The PDK used here is IHP SG13G2 with a modified .lib file: the timing, capacitance and power values were changed, while the .lef, .gds and wire RC files are unchanged. All results below are for the modified .lib, and differ from what the original PDK gives.

[src/rtl/mdu_pkg.sv]
// Shared definitions for the iterative multiply/divide unit: operation codes,
// FSM states and the MIPS SPECIAL funct values that decode into an operation.
package mdu_pkg;

    typedef enum logic [2:0] {
        OP_MULT  = 3'd0,
        OP_MULTU = 3'd1,
        OP_DIV   = 3'd2,
        OP_DIVU  = 3'd3,
        OP_MTHI  = 3'd4,
        OP_MTLO  = 3'd5,
        OP_NOP6  = 3'd6,
        OP_NOP7  = 3'd7
    } mdu_op_e;

    typedef enum logic [1:0] {
        ST_IDLE = 2'd0,
        ST_RUN  = 2'd1,
        ST_FIX  = 2'd2
    } mdu_state_e;

    localparam logic [5:0] FUNCT_MFHI  = 6'h10;
    localparam logic [5:0] FUNCT_MTHI  = 6'h11;
    localparam logic [5:0] FUNCT_MFLO  = 6'h12;
    localparam logic [5:0] FUNCT_MTLO  = 6'h13;
    localparam logic [5:0] FUNCT_MULT  = 6'h18;
    localparam logic [5:0] FUNCT_MULTU = 6'h19;
    localparam logic [5:0] FUNCT_DIV   = 6'h1A;
    localparam logic [5:0] FUNCT_DIVU  = 6'h1B;

    // Map a SPECIAL-opcode funct field onto the unit's op code; anything that
    // does not target HI/LO becomes a no-op.
    function automatic mdu_op_e funct_to_op(input logic [5:0] funct);
        mdu_op_e res;
        case (funct)
            FUNCT_MULT:  res = OP_MULT;
            FUNCT_MULTU: res = OP_MULTU;
            FUNCT_DIV:   res = OP_DIV;
            FUNCT_DIVU:  res = OP_DIVU;
            FUNCT_MTHI:  res = OP_MTHI;
            FUNCT_MTLO:  res = OP_MTLO;
            default:     res = OP_NOP7;
        endcase
        return res;
    endfunction

endpackage

[src/rtl/mult_div_unit.sv]
// Iterative multiply/divide unit owning HI/LO. One accumulator serves both the
// right-shifting shift-add multiplier and the left-shifting restoring divider:
// the low half starts as the multiplier/dividend, the high half collects the
// partial product/remainder. Magnitudes are processed; signs are fixed in FIX.
module mult_div_unit
    import mdu_pkg::*;
#(
    parameter int WIDTH = 32
) (
    input  logic             clk,
    input  logic             reset,
    input  logic             start,
    input  logic [2:0]       op,
    input  logic [WIDTH-1:0] a,
    input  logic [WIDTH-1:0] b,
    output logic             busy,
    output logic             done,
    output logic             div_by_zero,
    output logic [WIDTH-1:0] hi,
    output logic [WIDTH-1:0] lo
);

    localparam int CNT_W = $clog2(WIDTH) + 1;
    localparam int ACC_W = 2 * WIDTH;

    mdu_state_e         state_r, state_next_s;
    mdu_op_e            op_s;
    logic [CNT_W-1:0]   cnt_r;
    logic [ACC_W-1:0]   acc_r, acc_step_s;
    logic [WIDTH-1:0]   mcand_r;      // multiplicand or divisor magnitude
    logic [WIDTH-1:0]   a_raw_r;      // dividend as supplied, for divide-by-zero
    logic               is_div_r;
    logic               dbz_r;
    logic               neg_lo_r;     // negate product / quotient
    logic               neg_hi_r;     // negate remainder (dividend sign)

    logic               accept_s, step_s, finish_s, mt_hi_s, mt_lo_s;
    logic               is_signed_s, is_div_op_s;
    logic [WIDTH-1:0]   a_mag_s, b_mag_s;
    logic [WIDTH:0]     sum_s;        // multiply partial sum with carry
    logic [WIDTH:0]     shifted_s;    // partial remainder after shift, one extra bit
    logic               borrow_s;
    logic [WIDTH-1:0]   diff_lo_s;
    logic [WIDTH-1:0]   res_hi_s, res_lo_s;
    logic [ACC_W-1:0]   prod_s;

    assign op_s = mdu_op_e'(op);

    // Operand classification and magnitude conversion at acceptance.
    always_comb begin
        is_signed_s = (op_s == OP_MULT) || (op_s == OP_DIV);
        is_div_op_s = (op_s == OP_DIV) || (op_s == OP_DIVU);
        if (is_signed_s && a[WIDTH-1]) begin
            a_mag_s = {WIDTH{1'b0}} - a;
        end else begin
            a_mag_s = a;
        end
        if (is_signed_s && b[WIDTH-1]) begin
            b_mag_s = {WIDTH{1'b0}} - b;
        end else begin
            b_mag_s = b;
        end
    end

    // FSM state register.
    always_ff @(posedge clk) begin
        if (reset) begin
            state_r <= ST_IDLE;
        end else begin
            state_r <= state_next_s;
        end
    end

    // FSM next-state and control strobes.
    always_comb begin
        state_next_s = state_r;
        accept_s     = 1'b0;
        step_s       = 1'b0;
        finish_s     = 1'b0;
        mt_hi_s      = 1'b0;
        mt_lo_s      = 1'b0;
        case (state_r)
            ST_IDLE: begin
                if (start) begin
                    case (op_s)
                        OP_MULT, OP_MULTU, OP_DIV, OP_DIVU: begin
                            accept_s     = 1'b1;
                            state_next_s = ST_RUN;
                        end
                        OP_MTHI: mt_hi_s = 1'b1;
                        OP_MTLO: mt_lo_s = 1'b1;
                        default: state_next_s = ST_IDLE;
                    endcase
                end else begin
                    state_next_s = ST_IDLE;
                end
            end
            ST_RUN: begin
                step_s = 1'b1;
                if (cnt_r == CNT_W'(WIDTH - 1)) begin
                    state_next_s = ST_FIX;
                end else begin
                    state_next_s = ST_RUN;
                end
            end
            ST_FIX: begin
                finish_s     = 1'b1;
                state_next_s = ST_IDLE;
            end
            default: state_next_s = ST_IDLE;
        endcase
    end

    // One iteration of the shared datapath: shift-add or restoring subtract.
    // The stored remainder is always below the divisor, so it fits WIDTH bits;
    // only the shifted value needs the extra bit before the compare.
    always_comb begin
        sum_s      = {1'b0, acc_r[ACC_W-1:WIDTH]};
        shifted_s  = {acc_r[ACC_W-1:WIDTH], acc_r[WIDTH-1]};
        borrow_s   = (shifted_s < {1'b0, mcand_r});
        diff_lo_s  = shifted_s[WIDTH-1:0] - mcand_r;
        acc_step_s = acc_r;
        if (is_div_r) begin
            if (borrow_s) begin
                acc_step_s = {shifted_s[WIDTH-1:0], acc_r[WIDTH-2:0], 1'b0};
            end else begin
                acc_step_s = {diff_lo_s, acc_r[WIDTH-2:0], 1'b1};
            end
        end else begin
            if (acc_r[0]) begin
                sum_s = {1'b0, acc_r[ACC_W-1:WIDTH]} + {1'b0, mcand_r};
            end else begin
                sum_s = {1'b0, acc_r[ACC_W-1:WIDTH]};
            end
            acc_step_s = {sum_s, acc_r[WIDTH-1:1]};
        end
    end

    // Sign correction and result mapping applied in FIX.
    always_comb begin
        if (neg_lo_r) begin
            prod_s = {ACC_W{1'b0}} - acc_r;
        end else begin
            prod_s = acc_r;
        end
        res_hi_s = prod_s[ACC_W-1:WIDTH];
        res_lo_s = prod_s[WIDTH-1:0];
        if (is_div_r) begin
            if (dbz_r) begin
                res_lo_s = {WIDTH{1'b1}};
                res_hi_s = a_raw_r;
            end else begin
                if (neg_lo_r) begin
                    res_lo_s = {WIDTH{1'b0}} - acc_r[WIDTH-1:0];
                end else begin
                    res_lo_s = acc_r[WIDTH-1:0];
                end
                if (neg_hi_r) begin
                    res_hi_s = {WIDTH{1'b0}} - acc_r[ACC_W-1:WIDTH];
                end else begin
                    res_hi_s = acc_r[ACC_W-1:WIDTH];
                end
            end
        end else begin
            res_hi_s = prod_s[ACC_W-1:WIDTH];
            res_lo_s = prod_s[WIDTH-1:0];
        end
    end

    // Iteration counter: cleared on accept, stops at WIDTH-1 on the last step.
    always_ff @(posedge clk) begin
        if (reset) begin
            cnt_r <= {CNT_W{1'b0}};
        end else if (accept_s) begin
            cnt_r <= {CNT_W{1'b0}};
        end else if (step_s && (state_next_s == ST_RUN)) begin
            cnt_r <= cnt_r + CNT_W'(1);
        end else begin
            cnt_r <= cnt_r;
        end
    end

    // Operand latch at acceptance and accumulator update while running.
    always_ff @(posedge clk) begin
        if (reset) begin
            acc_r    <= {ACC_W{1'b0}};
            mcand_r  <= {WIDTH{1'b0}};
            a_raw_r  <= {WIDTH{1'b0}};
            is_div_r <= 1'b0;
            dbz_r    <= 1'b0;
            neg_lo_r <= 1'b0;
            neg_hi_r <= 1'b0;
        end else if (accept_s) begin
            acc_r    <= {{WIDTH{1'b0}}, a_mag_s};
            mcand_r  <= b_mag_s;
            a_raw_r  <= a;
            is_div_r <= is_div_op_s;
            dbz_r    <= is_div_op_s && (b == {WIDTH{1'b0}});
            neg_lo_r <= is_signed_s && (a[WIDTH-1] ^ b[WIDTH-1]);
            neg_hi_r <= is_signed_s && a[WIDTH-1];
        end else if (step_s) begin
            acc_r <= acc_step_s;
        end else begin
            acc_r <= acc_r;
        end
    end

    // Registered outputs: HI/LO, busy, done and divide-by-zero pulses.
    always_ff @(posedge clk) begin
        if (reset) begin
            hi          <= {WIDTH{1'b0}};
            lo          <= {WIDTH{1'b0}};
            busy        <= 1'b0;
            done        <= 1'b0;
            div_by_zero <= 1'b0;
        end else begin
            busy        <= (state_next_s != ST_IDLE);
            done        <= finish_s;
            div_by_zero <= finish_s && dbz_r;
            if (finish_s) begin
                hi <= res_hi_s;
                lo <= res_lo_s;
            end else if (mt_hi_s) begin
                hi <= a;
            end else if (mt_lo_s) begin
                lo <= a;
            end else begin
                hi <= hi;
                lo <= lo;
            end
        end
    end

endmodule
[config.mk]
export PLATFORM = ihp-sg13g2
export DESIGN_NAME = mult_div_unit
export DESIGN_NICKNAME = d
export VERILOG_FILES = /design/src/rtl/mdu_pkg.sv /design/src/rtl/mult_div_unit.sv
export SDC_FILE = /design/constraint.sdc
export NUM_CORES = 1
export LEC_CHECK = 0
export BUFFER_PORTS_ARGS = -buffer_cell sg13g2_buf_2
export CAP_MARGIN = 20
export CORE_UTILIZATION = 55
export DETAILED_ROUTE_END_ITERATION = 10
export GPL_TIMING_DRIVEN = 1
export HOLD_SLACK_MARGIN = 0.06
export LIB_FILES = /design/modified/sg13g2_stdcell_typ_1p20V_25C.lib
export PLACE_DENSITY = 0.8
export SLEW_MARGIN = 20
export SYNTH_ARGS = -nofsm -noshare
export SYNTH_HDL_FRONTEND = slang
export SYNTH_SLANG_ARGS = --single-unit
[constraint.sdc]
create_clock -name clk -period 2.6 [get_ports clk]
set_input_delay 0.52 -clock clk [delete_from_list [all_inputs] [get_ports clk]]
set_output_delay 0.52 -clock clk [all_outputs]
set_load 0.05 [all_outputs]
[ihp-sg13g2_excerpts/config.mk]
# Some lines of ihp-sg13g2/config.mk
# A value set with ?= is a default, which the design's own settings replace.
export DONT_USE_CELLS += \
sg13g2_lgcp_1 \
sg13g2_sighold \
sg13g2_slgcp_1 \
sg13g2_dfrbp_2
export CORE_MARGIN ?= 17.5
export PLACE_DENSITY ?= 0.65
export MIN_ROUTING_LAYER    ?= Metal2
export MAX_ROUTING_LAYER    ?= Metal5
[ihp-sg13g2_excerpts/tech.lef]
# Some lines of ihp-sg13g2/lef/sg13g2_tech.lef
LAYER Metal1
  TYPE ROUTING ;
  DIRECTION HORIZONTAL ;
  PITCH 0.42 ;
  WIDTH 0.16 ;
END Metal1
LAYER Metal2
  TYPE ROUTING ;
  DIRECTION VERTICAL ;
  PITCH 0.48 ;
  WIDTH 0.20 ;
END Metal2
LAYER Metal3
  TYPE ROUTING ;
  DIRECTION HORIZONTAL ;
  PITCH 0.42 ;
  WIDTH 0.20 ;
END Metal3
LAYER Metal4
  TYPE ROUTING ;
  DIRECTION VERTICAL ;
  PITCH 0.48 ;
  WIDTH 0.20 ;
END Metal4
LAYER Metal5
  TYPE ROUTING ;
  DIRECTION HORIZONTAL ;
  PITCH 0.42 ;
  WIDTH 0.20 ;
END Metal5
# Some lines of ihp-sg13g2/lef/sg13g2_stdcell.lef
SITE CoreSite
  CLASS CORE ;
  SIZE 0.48 BY 3.78 ;
END CoreSite
[ihp-sg13g2_excerpts/setRC.tcl]
# Some lines of ihp-sg13g2/setRC.tcl
# kohm/um and pF/um, for estimates until the routed wires are extracted.
set_layer_rc -layer Metal2 -resistance 2.53519E-03 -capacitance 1.69121E-04
set_layer_rc -layer Metal3 -resistance 1.54329E-03 -capacitance 1.82832E-04
set_layer_rc -layer Metal4 -resistance 6.31424E-04 -capacitance 1.66454E-04
set_layer_rc -layer Metal5 -resistance 6.84051E-04 -capacitance 8.57431E-05
set_wire_rc -signal -resistance 2.07259E-03 -capacitance 1.73072E-04
set_wire_rc -clock -resistance 2.48603E-03 -capacitance 1.44812E-04
[ihp-sg13g2_excerpts/modified/cells.lib]
/* Modified .lib (not the original IHP SG13G2 values) */
/* Excerpt of the modified library that the flow read. Cells: for some kinds of gate, the type with
   the most total area after synthesis of run 1. Some cells of the worst setup path after layout of
   run 1 are included. Some of that path's arcs have their delay table, with only the index points
   near the path's slews and loads. Where several tables fit an arc's edges, the slowest sets its
   delay; tables that set no delay on this path are left out. Further tables are examples, with
   their first few index points only. Everything else is left out. */
/* /design/modified/sg13g2_stdcell_typ_1p20V_25C.lib (modified) */
library (sg13g2_stdcell_typ_1p20V_25C) {
  delay_model : table_lookup;
  capacitive_load_unit (1,pf);
  leakage_power_unit : "1pW";
  time_unit : "1ns";
  voltage_unit : "1V";
  input_threshold_pct_fall : 50;
  input_threshold_pct_rise : 50;
  nom_voltage : 1.2;
  output_threshold_pct_fall : 50;
  output_threshold_pct_rise : 50;
  slew_lower_threshold_pct_fall : 20;
  slew_lower_threshold_pct_rise : 20;
  slew_upper_threshold_pct_fall : 80;
  slew_upper_threshold_pct_rise : 80;
  power_lut_template (POWER_7x7ds1) {
    variable_1 : input_transition_time;
    variable_2 : total_output_net_capacitance;
  }
  lu_table_template (TIMING_DELAY_7x7ds1) {
    variable_1 : input_net_transition;
    variable_2 : total_output_net_capacitance;
  }
  power_lut_template (passive_POWER_7x1ds1) {
    variable_1 : input_transition_time;
  }
  cell (sg13g2_a21oi_1) {
    area : 9.072;
    cell_leakage_power : 160.268;
    pin (Y) {
      direction : "output";
      function : "!((A1*A2)+B1)";
      timing () {
        related_pin : "A2";
        timing_sense : negative_unate;
        timing_type : combinational;
        cell_rise (TIMING_DELAY_7x7ds1) {
          index_1 ("0.0186, 0.0966");
          index_2 ("0.001, 0.0234");
          values ( \
            "0.0659346, 0.223741", \
            "0.0997494, 0.263564" \
          );
        }
      }
    }
    pin (A1) {
      direction : "input";
      capacitance : 0.002381;
      rise_capacitance : 0.00235888;
      fall_capacitance : 0.00240312;
    }
    pin (A2) {
      direction : "input";
      capacitance : 0.0024091;
      rise_capacitance : 0.0024457;
      fall_capacitance : 0.0023725;
    }
    pin (B1) {
      direction : "input";
      capacitance : 0.00227385;
      rise_capacitance : 0.00232955;
      fall_capacitance : 0.00221815;
    }
  }
  cell (sg13g2_and2_1) {
    area : 9.072;
    cell_leakage_power : 293.109;
    pin (X) {
      direction : "output";
      function : "(A*B)";
      timing () {
        related_pin : "A";
        timing_sense : positive_unate;
        timing_type : combinational;
        cell_rise (TIMING_DELAY_7x7ds1) {
          index_1 ("0.0186, 0.0966, 0.174");
          index_2 ("0.001, 0.0234");
          values ( \
            "0.0616567, 0.125626", \
            "0.0915931, 0.156468", \
            "0.111238, 0.176881" \
          );
        }
      }
    }
    pin (A) {
      direction : "input";
      capacitance : 0.00231373;
      rise_capacitance : 0.00231538;
      fall_capacitance : 0.00231207;
    }
    pin (B) {
      direction : "input";
      capacitance : 0.00230787;
      rise_capacitance : 0.00235644;
      fall_capacitance : 0.00225929;
    }
  }
  cell (sg13g2_buf_1) {
    area : 7.2576;
    cell_leakage_power : 144.515;
    pin (X) {
      direction : "output";
      function : "A";
      internal_power () {
        related_pin : "A";
        rise_power (POWER_7x7ds1) {
          index_1 ("0.0186, 0.0966, 0.174");
          index_2 ("0.001, 0.0234, 0.039");
          values ( \
            "0.00411438, 0.00440958, 0.004402", \
            "0.003919, 0.00416096, 0.00421626", \
            "0.00394635, 0.00412385, 0.00413006" \
          );
        }
      }
    }
    pin (A) {
      direction : "input";
      capacitance : 0.00217285;
      rise_capacitance : 0.00220102;
      fall_capacitance : 0.00214469;
    }
  }
  cell (sg13g2_buf_4) {
    area : 14.5152;
    pin (X) {
      direction : "output";
      function : "A";
      timing () {
        related_pin : "A";
        timing_sense : positive_unate;
        timing_type : combinational;
        cell_fall (TIMING_DELAY_7x7ds1) {
          index_1 ("0.0186, 0.0966");
          index_2 ("0.001, 0.0936");
          values ( \
            "0.0636935, 0.129179", \
            "0.101842, 0.168356" \
          );
        }
      }
    }
    pin (A) {
      direction : "input";
      capacitance : 0.00355406;
      rise_capacitance : 0.00370483;
      fall_capacitance : 0.00340331;
    }
  }
  cell (sg13g2_dfrbpq_1) {
    area : 48.9888;
    cell_leakage_power : 990.401;
    pin (Q) {
      direction : "output";
      function : "IQ";
      timing () {
        related_pin : "CLK";
        timing_sense : non_unate;
        timing_type : rising_edge;
        cell_fall (TIMING_DELAY_7x7ds1) {
          index_1 ("0.0186, 0.0966");
          index_2 ("0.001, 0.0234");
          values ( \
            "0.117257, 0.15893", \
            "0.145839, 0.187608" \
          );
        }
      }
    }
    pin (CLK) {
      direction : "input";
      capacitance : 0.00218805;
      rise_capacitance : 0.00234579;
      fall_capacitance : 0.00200402;
      internal_power () {
        rise_power (passive_POWER_7x1ds1) {
          index_1 ("0.0186, 0.0966, 0.174");
          values ( \
            "0.00673855, 0.0065029, 0.00651901" \
          );
        }
      }
    }
    pin (D) {
      direction : "input";
      capacitance : 0.0011215;
      rise_capacitance : 0.00111353;
      fall_capacitance : 0.00112948;
    }
    pin (RESET_B) {
      direction : "input";
      capacitance : 0.00401846;
      rise_capacitance : 0.00402631;
      fall_capacitance : 0.00401192;
    }
    ff (IQ,IQN) {
      clear : "RESET_B'";
      clocked_on : "CLK";
      next_state : "D";
    }
  }
  cell (sg13g2_inv_1) {
    area : 5.4432;
    cell_leakage_power : 98.285;
    pin (Y) {
      direction : "output";
      function : "!(A)";
      timing () {
        related_pin : "A";
        timing_sense : negative_unate;
        timing_type : combinational;
        cell_rise (TIMING_DELAY_7x7ds1) {
          index_1 ("0.0186, 0.0966");
          index_2 ("0.001, 0.0234, 0.039");
          values ( \
            "0.0232381, 0.0959335, 0.144795", \
            "0.0450117, 0.143938, 0.194746" \
          );
        }
      }
    }
    pin (A) {
      direction : "input";
      capacitance : 0.00289612;
      rise_capacitance : 0.00294839;
      fall_capacitance : 0.00284387;
    }
  }
  cell (sg13g2_mux2_1) {
    area : 18.144;
    cell_leakage_power : 374.435;
    pin (X) {
      direction : "output";
      function : "(!S*A0)+(S*A1)";
      timing () {
        related_pin : "A0";
        timing_sense : positive_unate;
        timing_type : combinational;
        cell_rise (TIMING_DELAY_7x7ds1) {
          index_1 ("0.0186, 0.0966, 0.174");
          index_2 ("0.001, 0.0234");
          values ( \
            "0.0987584, 0.187037", \
            "0.143152, 0.231846", \
            "0.173361, 0.263172" \
          );
        }
      }
    }
    pin (A0) {
      direction : "input";
      capacitance : 0.00236347;
      rise_capacitance : 0.00239956;
      fall_capacitance : 0.00232737;
    }
    pin (A1) {
      direction : "input";
      capacitance : 0.00245192;
      rise_capacitance : 0.00248787;
      fall_capacitance : 0.00241597;
    }
    pin (S) {
      direction : "input";
      capacitance : 0.00429276;
      rise_capacitance : 0.0043321;
      fall_capacitance : 0.00425343;
    }
  }
  cell (sg13g2_nand2_1) {
    area : 7.2576;
    cell_leakage_power : 168.178;
    pin (Y) {
      direction : "output";
      function : "!(A*B)";
    }
    pin (A) {
      direction : "input";
      capacitance : 0.00285707;
      rise_capacitance : 0.00289836;
      fall_capacitance : 0.00281578;
    }
    pin (B) {
      direction : "input";
      capacitance : 0.00294834;
      rise_capacitance : 0.00306507;
      fall_capacitance : 0.0028316;
    }
  }
  cell (sg13g2_nand3b_1) {
    area : 12.7008;
    pin (Y) {
      direction : "output";
      function : "!(!A_N*B*C)";
      timing () {
        related_pin : "C";
        timing_sense : negative_unate;
        timing_type : combinational;
        cell_fall (TIMING_DELAY_7x7ds1) {
          index_1 ("0.0966, 0.174, 0.3294, 0.6408");
          index_2 ("0.001, 0.0234");
          values ( \
            "0.0766995, 0.204256", \
            "0.091737, 0.227725", \
            "0.112727, 0.268088", \
            "0.140443, 0.335208" \
          );
        }
      }
    }
    pin (A_N) {
      direction : "input";
      capacitance : 0.00220033;
      rise_capacitance : 0.00222999;
      fall_capacitance : 0.00217066;
    }
    pin (B) {
      direction : "input";
      capacitance : 0.00294336;
      rise_capacitance : 0.003048;
      fall_capacitance : 0.00283871;
    }
    pin (C) {
      direction : "input";
      capacitance : 0.00295994;
      rise_capacitance : 0.00308004;
      fall_capacitance : 0.00283984;
    }
  }
  cell (sg13g2_nor2_1) {
    area : 7.2576;
    cell_leakage_power : 149.262;
    pin (Y) {
      direction : "output";
      function : "!(A+B)";
    }
    pin (A) {
      direction : "input";
      capacitance : 0.00276702;
      rise_capacitance : 0.00274108;
      fall_capacitance : 0.00279295;
    }
    pin (B) {
      direction : "input";
      capacitance : 0.00265634;
      rise_capacitance : 0.00272342;
      fall_capacitance : 0.00258926;
    }
  }
  cell (sg13g2_nor4_2) {
    area : 21.7728;
    pin (Y) {
      direction : "output";
      function : "!(A+B+C+D)";
      timing () {
        related_pin : "D";
        timing_sense : negative_unate;
        timing_type : combinational;
        cell_rise (TIMING_DELAY_7x7ds1) {
          index_1 ("0.0186, 0.0966, 0.174");
          index_2 ("0.001, 0.0468, 0.078");
          values ( \
            "0.078455, 0.428292, 0.661027", \
            "0.109037, 0.460569, 0.694205", \
            "0.131557, 0.494973, 0.728382" \
          );
        }
      }
    }
    pin (A) {
      direction : "input";
      capacitance : 0.00524058;
      rise_capacitance : 0.00518004;
      fall_capacitance : 0.00530111;
    }
    pin (B) {
      direction : "input";
      capacitance : 0.00520262;
      rise_capacitance : 0.00518683;
      fall_capacitance : 0.00521839;
    }
    pin (C) {
      direction : "input";
      capacitance : 0.00516157;
      rise_capacitance : 0.00518714;
      fall_capacitance : 0.00513601;
    }
    pin (D) {
      direction : "input";
      capacitance : 0.00503591;
      rise_capacitance : 0.005204;
      fall_capacitance : 0.00486783;
    }
  }
  cell (sg13g2_o21ai_1) {
    area : 9.072;
    cell_leakage_power : 230.485;
    pin (Y) {
      direction : "output";
      function : "!((A1+A2)*B1)";
      timing () {
        related_pin : "A1";
        timing_sense : negative_unate;
        timing_type : combinational;
        cell_rise (TIMING_DELAY_7x7ds1) {
          index_1 ("0.0186, 0.0966");
          index_2 ("0.001, 0.0234, 0.039");
          values ( \
            "0.0601573, 0.201264, 0.297886", \
            "0.0858135, 0.230429, 0.327305" \
          );
        }
      }
      internal_power () {
        related_pin : "B1";
        rise_power (POWER_7x7ds1) {
          index_1 ("0.0186, 0.0966, 0.174");
          index_2 ("0.001, 0.0234");
          values ( \
            "0.00112199, 0.00146223", \
            "0.00102038, 0.00130586", \
            "0.00111862, 0.00121003" \
          );
        }
      }
    }
    pin (A1) {
      direction : "input";
      capacitance : 0.00276467;
      rise_capacitance : 0.00284063;
      fall_capacitance : 0.00268871;
    }
    pin (A2) {
      direction : "input";
      capacitance : 0.00273929;
      rise_capacitance : 0.00289258;
      fall_capacitance : 0.002586;
    }
    pin (B1) {
      direction : "input";
      capacitance : 0.0026319;
      rise_capacitance : 0.00270569;
      fall_capacitance : 0.0025581;
    }
  }
  cell (sg13g2_or2_1) {
    area : 9.072;
    cell_leakage_power : 291.833;
    pin (X) {
      direction : "output";
      function : "(A+B)";
    }
    pin (A) {
      direction : "input";
      capacitance : 0.00167875;
      rise_capacitance : 0.00167232;
      fall_capacitance : 0.00168517;
    }
    pin (B) {
      direction : "input";
      capacitance : 0.00156204;
      rise_capacitance : 0.00159729;
      fall_capacitance : 0.00152678;
    }
  }
  cell (sg13g2_or4_1) {
    area : 14.5152;
    pin (X) {
      direction : "output";
      function : "(A+B+C+D)";
      timing () {
        related_pin : "B";
        timing_sense : positive_unate;
        timing_type : combinational;
        cell_fall (TIMING_DELAY_7x7ds1) {
          index_1 ("0.0186, 0.0966");
          index_2 ("0.001, 0.0234");
          values ( \
            "0.146873, 0.217289", \
            "0.168359, 0.238902" \
          );
        }
      }
    }
    pin (A) {
      direction : "input";
      capacitance : 0.00175974;
      rise_capacitance : 0.00176869;
      fall_capacitance : 0.00175078;
    }
    pin (B) {
      direction : "input";
      capacitance : 0.00169806;
      rise_capacitance : 0.00172193;
      fall_capacitance : 0.0016742;
    }
    pin (C) {
      direction : "input";
      capacitance : 0.00167579;
      rise_capacitance : 0.00171045;
      fall_capacitance : 0.00164113;
    }
    pin (D) {
      direction : "input";
      capacitance : 0.00161996;
      rise_capacitance : 0.00169087;
      fall_capacitance : 0.00154905;
    }
  }
  cell (sg13g2_tiehi) {
    area : 7.2576;
    cell_leakage_power : 154.456;
    pin (L_HI) {
      direction : "output";
      function : "1";
    }
  }
  cell (sg13g2_xnor2_1) {
    area : 14.5152;
    cell_leakage_power : 442.121;
    pin (Y) {
      direction : "output";
      function : "!(A^B)";
      timing () {
        related_pin : "B";
        timing_sense : positive_unate;
        timing_type : combinational;
        when : "A";
        cell_fall (TIMING_DELAY_7x7ds1) {
          index_1 ("0.0966, 0.174");
          index_2 ("0.001, 0.0234, 0.039");
          values ( \
            "0.0946018, 0.179835, 0.237931", \
            "0.113521, 0.199807, 0.257883" \
          );
        }
      }
    }
    pin (A) {
      direction : "input";
      capacitance : 0.0053407;
      rise_capacitance : 0.00537223;
      fall_capacitance : 0.00530917;
    }
    pin (B) {
      direction : "input";
      capacitance : 0.00483389;
      rise_capacitance : 0.00485413;
      fall_capacitance : 0.00481366;
    }
  }
}
Results with the modified .lib:
### Yosys cells after proc, flatten, opt, wreduce, memory -nomap -nowiden

Index checks and enable logic that the tools add are counted.

| word-level totals | value |
|---|---|
| bits in registers | 207 |
| bits in latches | 0 |
| memory bits (writable) | 0 |
| bits in read-only memories | 0 |
| bits of input ports | 70 |
| output and inout port bits | 67 |
| logic and storage cells | 88 |
| memories kept | 0 |

| cells by class | value |
|---|---|
| add/subtract/negate cells | 8 |
| multipliers | 0 |
| divide/modulo/power cells | 0 |
| $lt $le $gt $ge | 1 |
| equal/unequal tests | 10 |
| shifts and indexed selects | 0 |
| multiplexer cells | 34 |
| bitwise logic cells | 1 |
| reductions and logical operators | 19 |

Operators by type and width:

| cell | number |
|---|---|
| 32-bit 2-to-1 mux | 15 |
| 64-bit 2-to-1 mux | 3 |
| 1-bit by 32-bit subtractor with 32-bit output (first input constant) | 4 |
| 1-bit by 64-bit subtractor with 64-bit output (first input constant) | 1 |
| 32-bit by 32-bit adder with 33-bit output | 1 |
| 33-bit by 32-bit less-than comparator with 1-bit output | 1 |
| 33-bit 2-to-1 mux | 1 |
| 32-bit zero test | 1 |
| 32-bit subtractor | 1 |
| 1-bit 2-to-1 mux | 11 |
| 2-bit case mux with 2 select lines | 2 |
| 2-bit nonzero test | 4 |
| 6-bit by 1-bit adder with 6-bit output (second input constant) | 1 |
| 3-bit by 2-bit == test with 1-bit output (second input constant) | 2 |
| 3-bit == test (second input constant) | 2 |
| 6-bit by 5-bit == test with 1-bit output (second input constant) | 1 |
| 1-bit logical AND | 6 |
| 2-bit by 1-bit == test with 1-bit output (second input constant) | 2 |
| 2-bit 2-to-1 mux | 2 |
| 2-bit OR reduction | 2 |
| 4-bit OR reduction | 1 |
| 3-bit by 1-bit == test with 1-bit output (second input constant) | 1 |
| 3-bit zero test | 1 |
| 2-bit == test (second input constant) | 1 |
| other kinds (5) | 6 |

### Longest topological paths before layout

Gate-level depths: netlist of run 1.

| logic depth | value |
|---|---|
| word-level depth | 7 |
| depth in mapped cells | 19 |
| gate-level depth less buffers | 12 |

### Worst setup path before layout of run 1

No wires, ideal clock.

| timing path | value |
|---|---|
| path kind | input -> register |
| from | input port a[0] |
| to | register acc_r[29] |
| setup time | 0.093 ns |
| arrival time | 2.442 ns |
| required time | 2.507 ns |
| slack | 0.065 ns |
| stages | 16 |
| buffers on the path | 4 |
| cell sequence | buf_4 or4_1 buf_2 nor4_2 and4_1 buf_4 and4_1 buf_2 nand4_1 nor4_1 nor2b_2 nor2b_2 o21ai_1 a22oi_1 nor2_1 nor2_1 |

| on the way | value |
|---|---|
| word-level cells in the longest chain between the ends | 3 |

Ends and longest elaborated chain:

| element | RTL line | text |
|---|---|---|
| start, declared | mult_div_unit.sv:14 | `input logic [WIDTH-1:0] a,` |
| 1-bit by 32-bit subtractor with 32-bit output | mult_div_unit.sv:54 | `a_mag_s = {WIDTH{1'b0}} - a;` |
| 32-bit 2-to-1 mux | mult_div_unit.sv:53 | `if (is_signed_s && a[WIDTH-1]) begin` |
| 32-bit 2-to-1 mux | mult_div_unit.sv:193 | `end else if (accept_s) begin` |
| end signal, assigned | mult_div_unit.sv:194 | `acc_r <= {{WIDTH{1'b0}}, a_mag_s};` |
| end signal, assigned | mult_div_unit.sv:202 | `acc_r <= acc_step_s;` |
| end signal, assigned | mult_div_unit.sv:204 | `acc_r <= acc_r;` |
| end, declared | mult_div_unit.sv:29 | `logic [ACC_W-1:0] acc_r, acc_step_s;` |

No other way between the ends.
A chain may end at the register's enable or synchronous reset.

### Worst setup path in the final report of run 1

| timing path | value |
|---|---|
| from | register acc_r[1] |
| to | register hi[8] |

| on the way | value |
|---|---|
| word-level cells in the longest chain between the ends | 4 |

Ends and longest elaborated chain:

| element | RTL line | text |
|---|---|---|
| start signal, assigned | mult_div_unit.sv:186 | `acc_r <= {ACC_W{1'b0}};` |
| start signal, assigned | mult_div_unit.sv:194 |  |
| start signal, assigned | mult_div_unit.sv:202 |  |
| 1-bit by 64-bit subtractor with 64-bit output | mult_div_unit.sv:142 | `prod_s = {ACC_W{1'b0}} - acc_r;` |
| 64-bit 2-to-1 mux | mult_div_unit.sv:141 | `if (neg_lo_r) begin` |
| 32-bit 2-to-1 mux | mult_div_unit.sv:148 | `if (is_div_r) begin` |
| 32-bit 2-to-1 mux | mult_div_unit.sv:220 | `if (finish_s) begin` |
| end signal, assigned | mult_div_unit.sv:211 | `hi <= {WIDTH{1'b0}};` |
| end signal, assigned | mult_div_unit.sv:221 | `hi <= res_hi_s;` |
| end signal, assigned | mult_div_unit.sv:228 | `hi <= hi;` |
| end, declared | mult_div_unit.sv:19 | `output logic [WIDTH-1:0] hi,` |

No other way between the ends.

### Use of the excerpt's cells after synthesis of run 1

Cells by type:

| library cell | number | area (um^2) |
|---|---|---|
| dfrbpq_1 | 207 | 10140.7 |
| o21ai_1 | 347 | 3148.0 |
| buf_1 | 309 | 2242.6 |
| nor2_1 | 285 | 2068.4 |
| xnor2_1 | 140 | 2032.1 |
| nand2_1 | 277 | 2010.4 |
| a21oi_1 | 177 | 1605.7 |
| inv_1 | 76 | 413.7 |
| mux2_1 | 22 | 399.2 |
| buf_4 | 21 | 304.8 |
| nor4_2 | 13 | 283.0 |
| or2_1 | 30 | 272.2 |
| and2_1 | 27 | 244.9 |
| or4_1 | 11 | 159.7 |
| nand3b_1 | 10 | 127.0 |
| tiehi | 1 | 7.3 |
| types not in the excerpt (21) | 712 | 8008.6 |
| all cells | 2665 | 33468.3 |

### Slew, load and delay along the final worst setup path of run 1

Loads are pin plus wire capacitance. Wire resistance can move a delay away from a plain table lookup.

| start of the path | value |
|---|---|
| path kind | register -> register |
| launch clock arrival | 0.3140 ns |

Arc by arc:

| library cell | timing arc | transitions | input wire delay (ns) | input slew (ns) | output load (pF) | cell delay (ns) |
|---|---|---|---|---|---|---|
| dfrbpq_1 | CLK to Q | rise to fall | 0.0000 | 0.0264 | 0.0213 | 0.1578 |
| or4_1 | B to X | fall to fall | 0.0001 | 0.0554 | 0.0228 | 0.2254 |
| nor4_2 | D to Y | fall to rise | 0.0003 | 0.0860 | 0.0134 | 0.1998 |
| nand3b_1 | B to Y | rise to fall | 0.0001 | 0.2155 | 0.0097 | 0.1519 |
| or4_1 | D to X | fall to fall | 0.0002 | 0.1102 | 0.0259 | 0.2141 |
| nor4_2 | D to Y | fall to rise | 0.0005 | 0.0902 | 0.0172 | 0.2307 |
| nand3b_1 | C to Y | rise to fall | 0.0003 | 0.2525 | 0.0063 | 0.1368 |
| buf_4 | A to X | fall to fall | 0.0001 | 0.0870 | 0.0220 | 0.1120 |
| nor2_1 | A to Y | fall to rise | 0.0007 | 0.0333 | 0.0037 | 0.0785 |
| buf_2 | A to X | rise to rise | 0.0000 | 0.0647 | 0.0368 | 0.1358 |
| buf_2 | A to X | rise to rise | 0.0003 | 0.0862 | 0.0525 | 0.1698 |
| nand2_1 | A to Y | rise to fall | 0.0024 | 0.1157 | 0.0133 | 0.1090 |
| nor2_2 | B to Y | fall to rise | 0.0001 | 0.0945 | 0.0144 | 0.1255 |
| a21oi_1 | A2 to Y | rise to fall | 0.0002 | 0.1068 | 0.0065 | 0.1210 |
| xnor2_1 | B to Y | fall to fall | 0.0001 | 0.0980 | 0.0058 | 0.1131 |
| a21oi_1 | A2 to Y | fall to rise | 0.0001 | 0.0577 | 0.0030 | 0.0973 |

| at the end point | value |
|---|---|
| arrival time | 2.6980 ns |
| required time | 2.8171 ns |
| slack | 0.1191 ns |

Results with the modified .lib:
==> results of run 1 <==
worst register-to-register path, stage delays in order (launching register included):
cell	delay [ns]
dfrbpq_1	0.16
or4_1	0.23
nor4_2	0.20
nand3b_1	0.15
or4_1	0.21
nor4_2	0.23
nand3b_1	0.14
buf_4	0.11
nor2_1	0.08
buf_2	0.14
buf_2	0.17
nand2_1	0.11
nor2_2	0.13
a21oi_1	0.12
xnor2_1	0.11
a21oi_1	0.10
power groups by stage:
| stage | logic, mW | registers, mW | clock network, mW |
|---|---|---|---|
| after CTS | 1.01 | 2.85 | 2.13 |
| after global placement | 0.969 | 2.86 | 0 |
| after floorplan | 0.765 | 2.83 | 0 |
| after detailed placement | 1.00 | 2.87 | 0 |
| after global routing | 1.17 | 2.86 | 2.25 |
| final | 1.06 | 2.85 | 2.13 |
final cells by class:
cell class                 count  area [sq um]
fill                        3265         22610
multi-input combinational   1992         19700
sequential                   207         10140
timing repair buffer         474          3781
tie                          207          1502
clock buffer                  34          1395
inverter                      79         435.5
Yosys cell counts (all sizes together):
| cell type | count | area (sq um) |
|---|---|---|
| nand3b | 10 | 127.0 |
| nand2b | 122 | 1107 |
| nor3 | 117 | 1090 |
| or2 | 30 | 272.2 |
| dfrbpq | 207 | 10140 |
| nor2 | 287 | 2090 |
| o21ai | 347 | 3148 |
| xnor2 | 140 | 2032 |
| nor4 | 50 | 685.8 |
| mux2 | 22 | 399.2 |
| xor2 | 60 | 870.9 |
| and2 | 27 | 244.9 |
| a21oi | 182 | 1678 |
| or4 | 11 | 159.7 |
| nor2b | 38 | 370.1 |
| tiehi | 1 | 7.258 |
| nand2 | 277 | 2010 |
| inv | 79 | 435.5 |
| and3 | 8 | 101.6 |
| and4 | 10 | 145.2 |
| or3 | 12 | 152.4 |
| a221oi | 95 | 1379 |
| buf | 386 | 3273 |
| a22oi | 51 | 553.3 |
| nand4 | 18 | 196.0 |
| nand3 | 53 | 480.8 |
| a21o | 25 | 317.5 |
flip-flops by register name (all words and copies together), names as in the netlist:
register and flops:
lo 32, dbz_r 1, neg_lo_r 1, hi 32, cnt_r 6, div_by_zero 1
neg_hi_r 1, acc_r 64, busy 1, state_r 2, a_raw_r 32, is_div_r 1
mcand_r 32, done 1
cells by family after synthesis:
logic type / share of synthesized area [%]
simple gates: 27.59
xor+xnor: 8.674
flops: 30.30
mux: 1.193
compound gates: 21.14
other cells: 0.02168
buf+inv: 11.08
placed cells by master, fill, tap and decap left out, types with 25 or more instances in the layout:
cell        n
or2_1      30
tiehi     207
dfrbpq_1  205
nand2b_1  122
nor4_1     32
and2_1     27
nor2_1    285
o21ai_1   347
nor3_1    109
nand3_1    53
a22oi_1    51
buf_2     159
inv_1      76
nand2_1   277
a21oi_1   177
a221oi_1   95
buf_1     310
xor2_1     60
nor2b_1    30
xnor2_1   140
buf_16     28
a21o_1     25
per-stage QoR:
step | setup TNS, ns | worst slack, ns | instance area [sq um] | hold WS [ns]
3_5_place_dp | -0.08090 | -0.03860 | 35350 | 0.2159
5_1_grt | -0.7880 | -0.07599 | 36960 | 0.2312
4_1_cts | 0 | 0.04279 | 36770 | 0.2199
3_3_place_gp | 0 | 0.04256 | 35340 | 0.2076
2_1_floorplan | 0 | 0.06509 | 34970 | 0.2015
6_report | 0 | 0.1191 | 36960 | 0.2178
worst max-delay path by stage:
stage               cells past startpoint  slack (ns)        end        from
finish                                 15        0.12      hi[8]    acc_r[1]
detailed placement                     14       -0.04  acc_r[61]  mcand_r[1]
floorplan                              16        0.07  acc_r[29]        a[0]
global route                           13       -0.08  acc_r[61]  mcand_r[4]
global placement                       12        0.04      dbz_r        b[0]
CTS                                    14        0.04  acc_r[61]  mcand_r[5]
layer usage:
| metal | GRT usage (%) | share of wire [%] | up-vias |
|---|---|---|---|
| Metal3 | 19.85 | 44 | 1122 |
| Metal5 | 0 | 0.11 | - |
| Metal1 | - | - | 9606 |
| Metal4 | 1.467 | 9.3 | 22 |
| Metal2 | 31.26 | 47 | 9008 |
what timing repair did:
item                       in CTS  in global routing
resized for setup               2                 17
pin swaps                       2                 20
setup endpoints to repair       6                 32
hold buffers                    0                  0
setup buffers                   1                 12
==> impl_metrics.ini, run 1 <==
[placed_design]
dp_cells = 2946
dp_hpwl_mm = 65.34
gp_congestion = 0.5514
io_buffers = 136

[die]
rows = 64
ioPinCount = 137
start_util_pct = 56.19
die_h_um = 281.7
die_area_sq_um = 79350
die-width_um = 281.7
coreArea_sq_um = 59570
nWellTaps = 0

[critical_path]
path_cells = or4_1, nor4_2, nand3b_1, or4_1, nor4_2, nand3b_1, buf_4, nor2_1, buf_2, buf_2, nand2_1, nor2_2, a21oi_1, xnor2_1, a21oi_1
r2r_end = hi[8]
worst_setup_path_end_kind = register
r2r-start = acc_r[1]
cp_slowest_stage_delay_ns = 0.23
r2r_slack_ns = 0.12
ff2ff_path_depth = 15
cp.buffers_inverters = 3
critPathTopFamily = simple AND/OR/NAND/NOR gates
required_ns = 2.82
path_max_fanout = 8
cp.arrival_ns = 2.70
start_kind = register
cpMaxStageDelayCell = or4_1
path_class = register to register

[route]
firstDrtPassIters = 5
wl_mm = 80.25
ant_nets = 0
detail_route.wl_per_cell_um = 26.81
metal3WireLength_mm = 35.20
metal2_length_mm = 37.50
vias_per_cell = 6.601
drc = 0
drt_iter0_drc = 1967
vias = 19758
route.metal4.wl_mm = 7.459

[clock_tree]
clk_path_buf_depth = 3
root_buffer = buf_8
clkLatencyLatePin_ns = 0.32
cts.sinks = 207
cts_tree = built
cts_buffers = 31
path_clk_slew_ns = 0.03
cts_max_level = 2

[run]
max-cap-violations = 0

[outcome]
status = complete, no violations

[sta]
grt_setup_unrepaired = true
max_slew_margin_pct = 77.83
fin_skew_ns = 0.01222
max_freq_mhz = 403.1
min_period_over_period_pct = 95.42
drv_slew = 0
period_needed_ns = 2.481
hold_viol_final = 0
fanout_violations = 0
worst_pin_slew_ns = 0.5560
finalSetupViolCount = 0

[synth]
synth-seq-area-share_pct = 30.30
synth_cell_types = 37
synth.avg_cell_area_sq_um = 12.56
syn_area_sq_um = 33470
synth_cells = 2665
yosysWarnings = 1
ys_ff_latch = 207

[final_layout]
nets = 3062
drive_gt1_share_pct = 8.152
fin_cells = 2993
area_delta_synth_final_pct = 10.42
n_antenna_cell = 0
fin_util_pct = 62.04

[power]
seq_power_share_pct = 47.2
power_mw = 6.039
power_switching_mw = 1.754
clockPowerShare_pct = 35.4
pwr-share-comb_pct = 17.5
intPower_mw = 4.281
ir_worst_vdd_uv = 9485
powerDensity_nw_per_um2 = 163.4
leakage_nw = 3790
p_sw_share_pct = 29.05

[grt]
grt_pass1_wl_mm = 124.3
track_usage_pct = 12.81
grt_antenna_before_repair = 0
grt_pass1_vias = 18579
grt_max_degree = 9
grt-ovfl-total = 0

[min_path]
hold_end = cnt_r[4]
worstHoldPathCells = 1
hp-start = cnt_r[5]
min_path_type = register to register
Note: power is estimated with default switching activity, not from simulation.
==> run 2: changes to the inputs <==
--- a/config.mk
+++ b/config.mk
@@ -7,12 +7,12 @@
 export LEC_CHECK = 0
 export BUFFER_PORTS_ARGS = -buffer_cell sg13g2_buf_2
 export CAP_MARGIN = 20
-export CORE_UTILIZATION = 55
+export CORE_UTILIZATION = 57
 export DETAILED_ROUTE_END_ITERATION = 10
 export GPL_TIMING_DRIVEN = 1
 export HOLD_SLACK_MARGIN = 0.06
 export LIB_FILES = /design/modified/sg13g2_stdcell_typ_1p20V_25C.lib
-export PLACE_DENSITY = 0.8
+export PLACE_DENSITY = 0.83
 export SLEW_MARGIN = 20
 export SYNTH_ARGS = -nofsm -noshare
 export SYNTH_HDL_FRONTEND = slang
Results with the modified .lib:
==> run 2 against run 1 <==
First-iteration DRC count down 5.4%. Highest routed layer unchanged. Register-to-register slack worse by 0.02 ns. Cell area about the same.
==> impl_metrics.ini, run 2 (synthesized netlist as in run 1, its figures left out) <==
[sta]
max_slew_margin_pct = 78.11
period_needed_ns = 2.501
worst_slack_ns = 0.09880
worst_pin_slew_ns = 0.5488
finalSetupViolCount = 0
hold_viol_final = 0
grt_setup_unrepaired = true
setup_tns_ns = 0
fin_skew_ns = 0.02126
fanout_violations = 0
max_freq_mhz = 399.8
drv_slew = 0
min_period_over_period_pct = 96.20

[outcome]
status = complete, no violations

[clock_tree]
path_clk_slew_ns = 0.03
clkLatencyLatePin_ns = 0.32
cts_max_level = 2
clk_path_buf_depth = 3
root_buffer = buf_8
cts_buffers = 31
cts_tree = built
cts.sinks = 207

[die]
start_util_pct = 58.10
rows = 63
die_h_um = 277.3
die_area_sq_um = 76910
ioPinCount = 137
die-width_um = 277.3
nWellTaps = 0
coreArea_sq_um = 57610

[final_layout]
layout_commonest_cell = o21ai_1
top_register = acc_r
area_delta_synth_final_pct = 10.46
nets = 3061
final_cell_mix = o21ai_1, buf_1, nor2_1
largest_register_ffs = 64
drive_gt1_share_pct = 8.189
fin_cells = 2992
design_area_sq_um = 36970
fillers = 3029
n_antenna_cell = 0

[critical_path]
start_kind = register
required_ns = 2.82
cp.arrival_ns = 2.72
path_class = register to register
worst_setup_path_end_kind = register
path_max_fanout = 8

[power]
powerDensity_nw_per_um2 = 162.8
ir_worst_vdd_uv = 8533
leakage_nw = 3494

[grt]
grt-ovfl-total = 0
grt_pass1_vias = 18411
grt_pass1_wl_mm = 123.4
grt_max_degree = 9
track_usage_pct = 13.27
grt_antenna_before_repair = 0

[min_path]
min_path_type = register to register

[route]
wl_mm = 80.18
detail_route.wl_per_cell_um = 26.80
vias = 19756
firstDrtPassIters = 5
metal2_length_mm = 37.07
vias_per_cell = 6.603
route.metal4.wl_mm = 7.772
ant_nets = 0
drt_iter0_drc = 1860
metal3WireLength_mm = 35.11
drc = 0

[placed_design]
placed_area_sq_um = 35370
io_buffers = 136
post-place-ws_ns = -0.08370
gp_congestion = 0.5345
dp_hpwl_mm = 65.30
dp_cells = 2947

[run]
max-cap-violations = 0
## run 2: area by class of cell
type                    count  area [sq um]  area share, %
clock buffers              34          1395          3.774
inverters                  79         435.5          1.178
multi-input cells        1992         19700          53.27
flip-flops and latches    207         10150          27.44
tie cells                 207          1502          4.064
repair buffers            473          3796          10.27
## run 2: critical path: stages, from the launching register on
cell and delay, ns:
dfrbpq_2 0.15, buf_1 0.16, nor2b_1 0.11, nor4_2 0.25
and2_1 0.14, and2_1 0.10, a221oi_1 0.10, buf_2 0.13
a221oi_1 0.27, nor4_2 0.14, a21o_1 0.19, nand3_1 0.10
buf_8 0.11, buf_1 0.09, a21oi_2 0.07, a221oi_1 0.11
a21o_1 0.17
## run 2: metal layers
metal | part of all wire (%) | track usage [%]
Metal4 | 9.7 | 1.361
Metal2 | 46 | 32.21
Metal3 | 44 | 20.79
Metal5 | 0.28 | 0
## run 2: worst paths after layout
check,slack (ns),startpoint,endpoint,cells past startpoint
min,0.22,cnt_r[5],cnt_r[4],1
max,0.1,mcand_r[9],acc_r[54],16
min reg2reg,0.22,cnt_r[5],cnt_r[4],1
max reg2reg,0.1,mcand_r[9],acc_r[54],16
## run 2: per-stage QoR
| stage | power [mW] | util, % | hold slack [ns] |
|---|---|---|---|
| floorplan | 3.595 | - | 0.2015 |
| global placement | 3.832 | 61.39 | 0.2116 |
| detailed placement | 3.876 | 61.39 | 0.2193 |
| CTS | 5.977 | 63.83 | 0.2239 |
| global route | 6.270 | 64.17 | 0.2424 |
| finish | 6.020 | 64.17 | 0.2209 |
## run 2: report_power, final
part	internal, mW	switching (mW)
Sequential	2.74	0.104
Clock	1.22	0.885
Combinational	0.322	0.742
## run 2: timing repair
action,in CTS,in global routing
hold buffers,0,0
pin swaps,1,17
gates resized for setup,0,22
setup buffers,1,10
setup endpoints to repair,31,46
==> run 3: changes to the inputs <==
--- a/config.mk
+++ b/config.mk
@@ -7,12 +7,14 @@
 export LEC_CHECK = 0
 export BUFFER_PORTS_ARGS = -buffer_cell sg13g2_buf_2
 export CAP_MARGIN = 20
-export CORE_UTILIZATION = 57
+export CELL_PAD_IN_SITES_DETAIL_PLACEMENT = 2
+export CELL_PAD_IN_SITES_GLOBAL_PLACEMENT = 2
+export CORE_UTILIZATION = 39
 export DETAILED_ROUTE_END_ITERATION = 10
 export GPL_TIMING_DRIVEN = 1
-export HOLD_SLACK_MARGIN = 0.06
+export HOLD_SLACK_MARGIN = 0.05
 export LIB_FILES = /design/modified/sg13g2_stdcell_typ_1p20V_25C.lib
-export PLACE_DENSITY = 0.83
+export PLACE_DENSITY = 0.86
 export SLEW_MARGIN = 20
 export SYNTH_ARGS = -nofsm -noshare
 export SYNTH_HDL_FRONTEND = slang
==> constraint.sdc (replaced) <==
create_clock -name clk -period 2.5 [get_ports clk]
set_input_delay 0.5 -clock clk [delete_from_list [all_inputs] [get_ports clk]]
set_output_delay 0.5 -clock clk [all_outputs]
set_load 0.05 [all_outputs]
Results with the modified .lib:
==> run 3 against run 2 <==
The flow now finishes with violations (negative setup slack). Sequential power grew 5%. Flip-flop and latch count is the same. First-iteration DRC count shrank 30%. Register-to-register slack lost 0.18 ns. Power grew 11%. Final cell count grew 4.4%.
==> impl_metrics.ini, run 3 (synthesized netlist as in run 1, its figures left out) <==
[outcome]
status = complete, but fails checks
violations = negative setup slack

[placed_design]
post-place-ws_ns = -0.3439
dp_hpwl_mm = 83.89
dp_cells = 3059
io_buffers = 136
gp_congestion = 0.4996

[clock_tree]
cts_max_level = 2
root_buffer = buf_16
cts_tree = built
path_clk_slew_ns = 0.03
clkLatencyLatePin_ns = 0.27
clk_path_buf_depth = 3
cts.sinks = 207
cts_buffers = 31

[die]
die_h_um = 328.0
die_area_sq_um = 107600
start_util_pct = 39.34
nWellTaps = 0
ioPinCount = 137
rows = 77
coreArea_sq_um = 85080
die-width_um = 328.0

[final_layout]
largest_register_ffs = 64
drive_gt1_share_pct = 9.856
fin_util_pct = 45.18
fin_cells = 3125
n_antenna_cell = 0
area_delta_synth_final_pct = 14.84
layout_commonest_cell = buf_1
nets = 3194
final_cell_mix = buf_1, o21ai_1, nand2_1
top_register = acc_r

[power]
ir_worst_vdd_uv = 8126
leakage_nw = 7540
power_mw = 6.666
powerDensity_nw_per_um2 = 173.4

[route]
drt_iter0_drc = 1299
ant_nets = 0
detail_route.wl_per_cell_um = 34.16
vias = 20513
wl_mm = 106.7
vias_per_cell = 6.564
firstDrtPassIters = 7
drc = 0

[sta]
setup_tns_ns = -0.8634
period_needed_ns = 2.577
fanout_violations = 0
worst_pin_slew_ns = 0.7213
hold_viol_final = 0
max_slew_margin_pct = 71.23
grt_setup_unrepaired = true
worst_slack_ns = -0.07656
min_period_over_period_pct = 103.1
max_freq_mhz = 388.1
finalSetupViolCount = 18
drv_slew = 0
fin_skew_ns = 0.01415

[critical_path]
r2r-start = acc_r[32]
r2r_slack_ns = -0.08
path_max_fanout = 6
crit_path_start = acc_r[32]
critPathTopFamily = compound AO/OA/AOI/OAI gates
cp.buffers_inverters = 4
cpMaxStageDelayCell = nor4_2
required_ns = 2.67
cp_slowest_stage_delay_ns = 0.26
r2r_end = acc_r[61]
worst_setup_path_end_kind = register
start_kind = register
path_cells = buf_2, nand2b_1, a221oi_1, buf_2, o21ai_1, nand3_1, a221oi_1, buf_2, a221oi_1, nor4_2, a21o_1, nand3_1, buf_1, a221oi_1, a21o_1
cp.arrival_ns = 2.75
cp_common_cell = a221oi_1
ff2ff_path_depth = 15
path_class = register to register

[run]
max-cap-violations = 0

[grt]
grt_pass1_wl_mm = 156.9
grt_pass1_vias = 20796
grt_antenna_before_repair = 0
grt-ovfl-total = 0
track_usage_pct = 12.42
grt_max_degree = 9

[min_path]
hold_end = cnt_r[4]
worstHoldPathCells = 1
min_path_type = register to register
hp-start = cnt_r[5]
==> run 3: how the worst max path moves through the flow <==
stage          cells past startpoint        end  slack, ns
2_1_floorplan                     16  acc_r[29]       0.05
3_3_place_gp                      14  acc_r[31]      -0.31
3_5_place_dp                      14  acc_r[31]      -0.34
4_1_cts                           14  acc_r[57]      0.001
5_1_grt                           16  acc_r[54]      -0.20
6_report                          15  acc_r[61]      -0.08
==> run 3: through the flow <==
step | hold WS [ns] | cell area (sq um)
2_1_floorplan | 0.2015 | 34980
3_3_place_gp | 0.2123 | 36340
3_5_place_dp | 0.2331 | 36340
4_1_cts | 0.2398 | 37880
5_1_grt | 0.2494 | 38440
6_report | 0.2297 | 38440
==> run 3: power by group <==
part / internal (mW) / total [mW] / switching [mW]
Clock: 1.38 / 2.43 / 1.04
Combinational: 0.379 / 1.26 / 0.881
Sequential: 2.85 / 2.97 / 0.123
Total: 4.61 / 6.67 / 2.04
==> run 3: layer usage <==
metal / GRT usage [%] / routed length [um]
Metal5: 0 / 52
Metal2: 31.73 / 56730
Metal4: 0.4617 / 5220
Metal3: 18.75 / 44740
==> run 3: area by class of cell <==
cell class | count | area [sq um]
fillers | 5952 | 46640
flip-flops and latches | 207 | 10160
multi-input cells | 1992 | 19820
tie cells | 207 | 1502
inverters | 79 | 440.9
clock buffers | 34 | 1504
repair buffers | 606 | 5015
==> run 3: timing repair <==
item                       CTS  global route
setup buffers                4            29
setup endpoints to repair   19            43
hold buffers                 0             0
pin swaps                    5            60
resized for setup            4            67
cloned                       0             0
==> run 3: worst reg2reg max path, stage delays in order, from the launching register on <==
cell and delay (ns):
dfrbpq_1 0.16, buf_2 0.11, nand2b_1 0.05, a221oi_1 0.09, buf_2 0.13, o21ai_1 0.10, nand3_1 0.16, a221oi_1 0.21
buf_2 0.16, a221oi_1 0.15, nor4_2 0.26, a21o_1 0.19, nand3_1 0.16, buf_1 0.17, a221oi_1 0.20, a21o_1 0.17
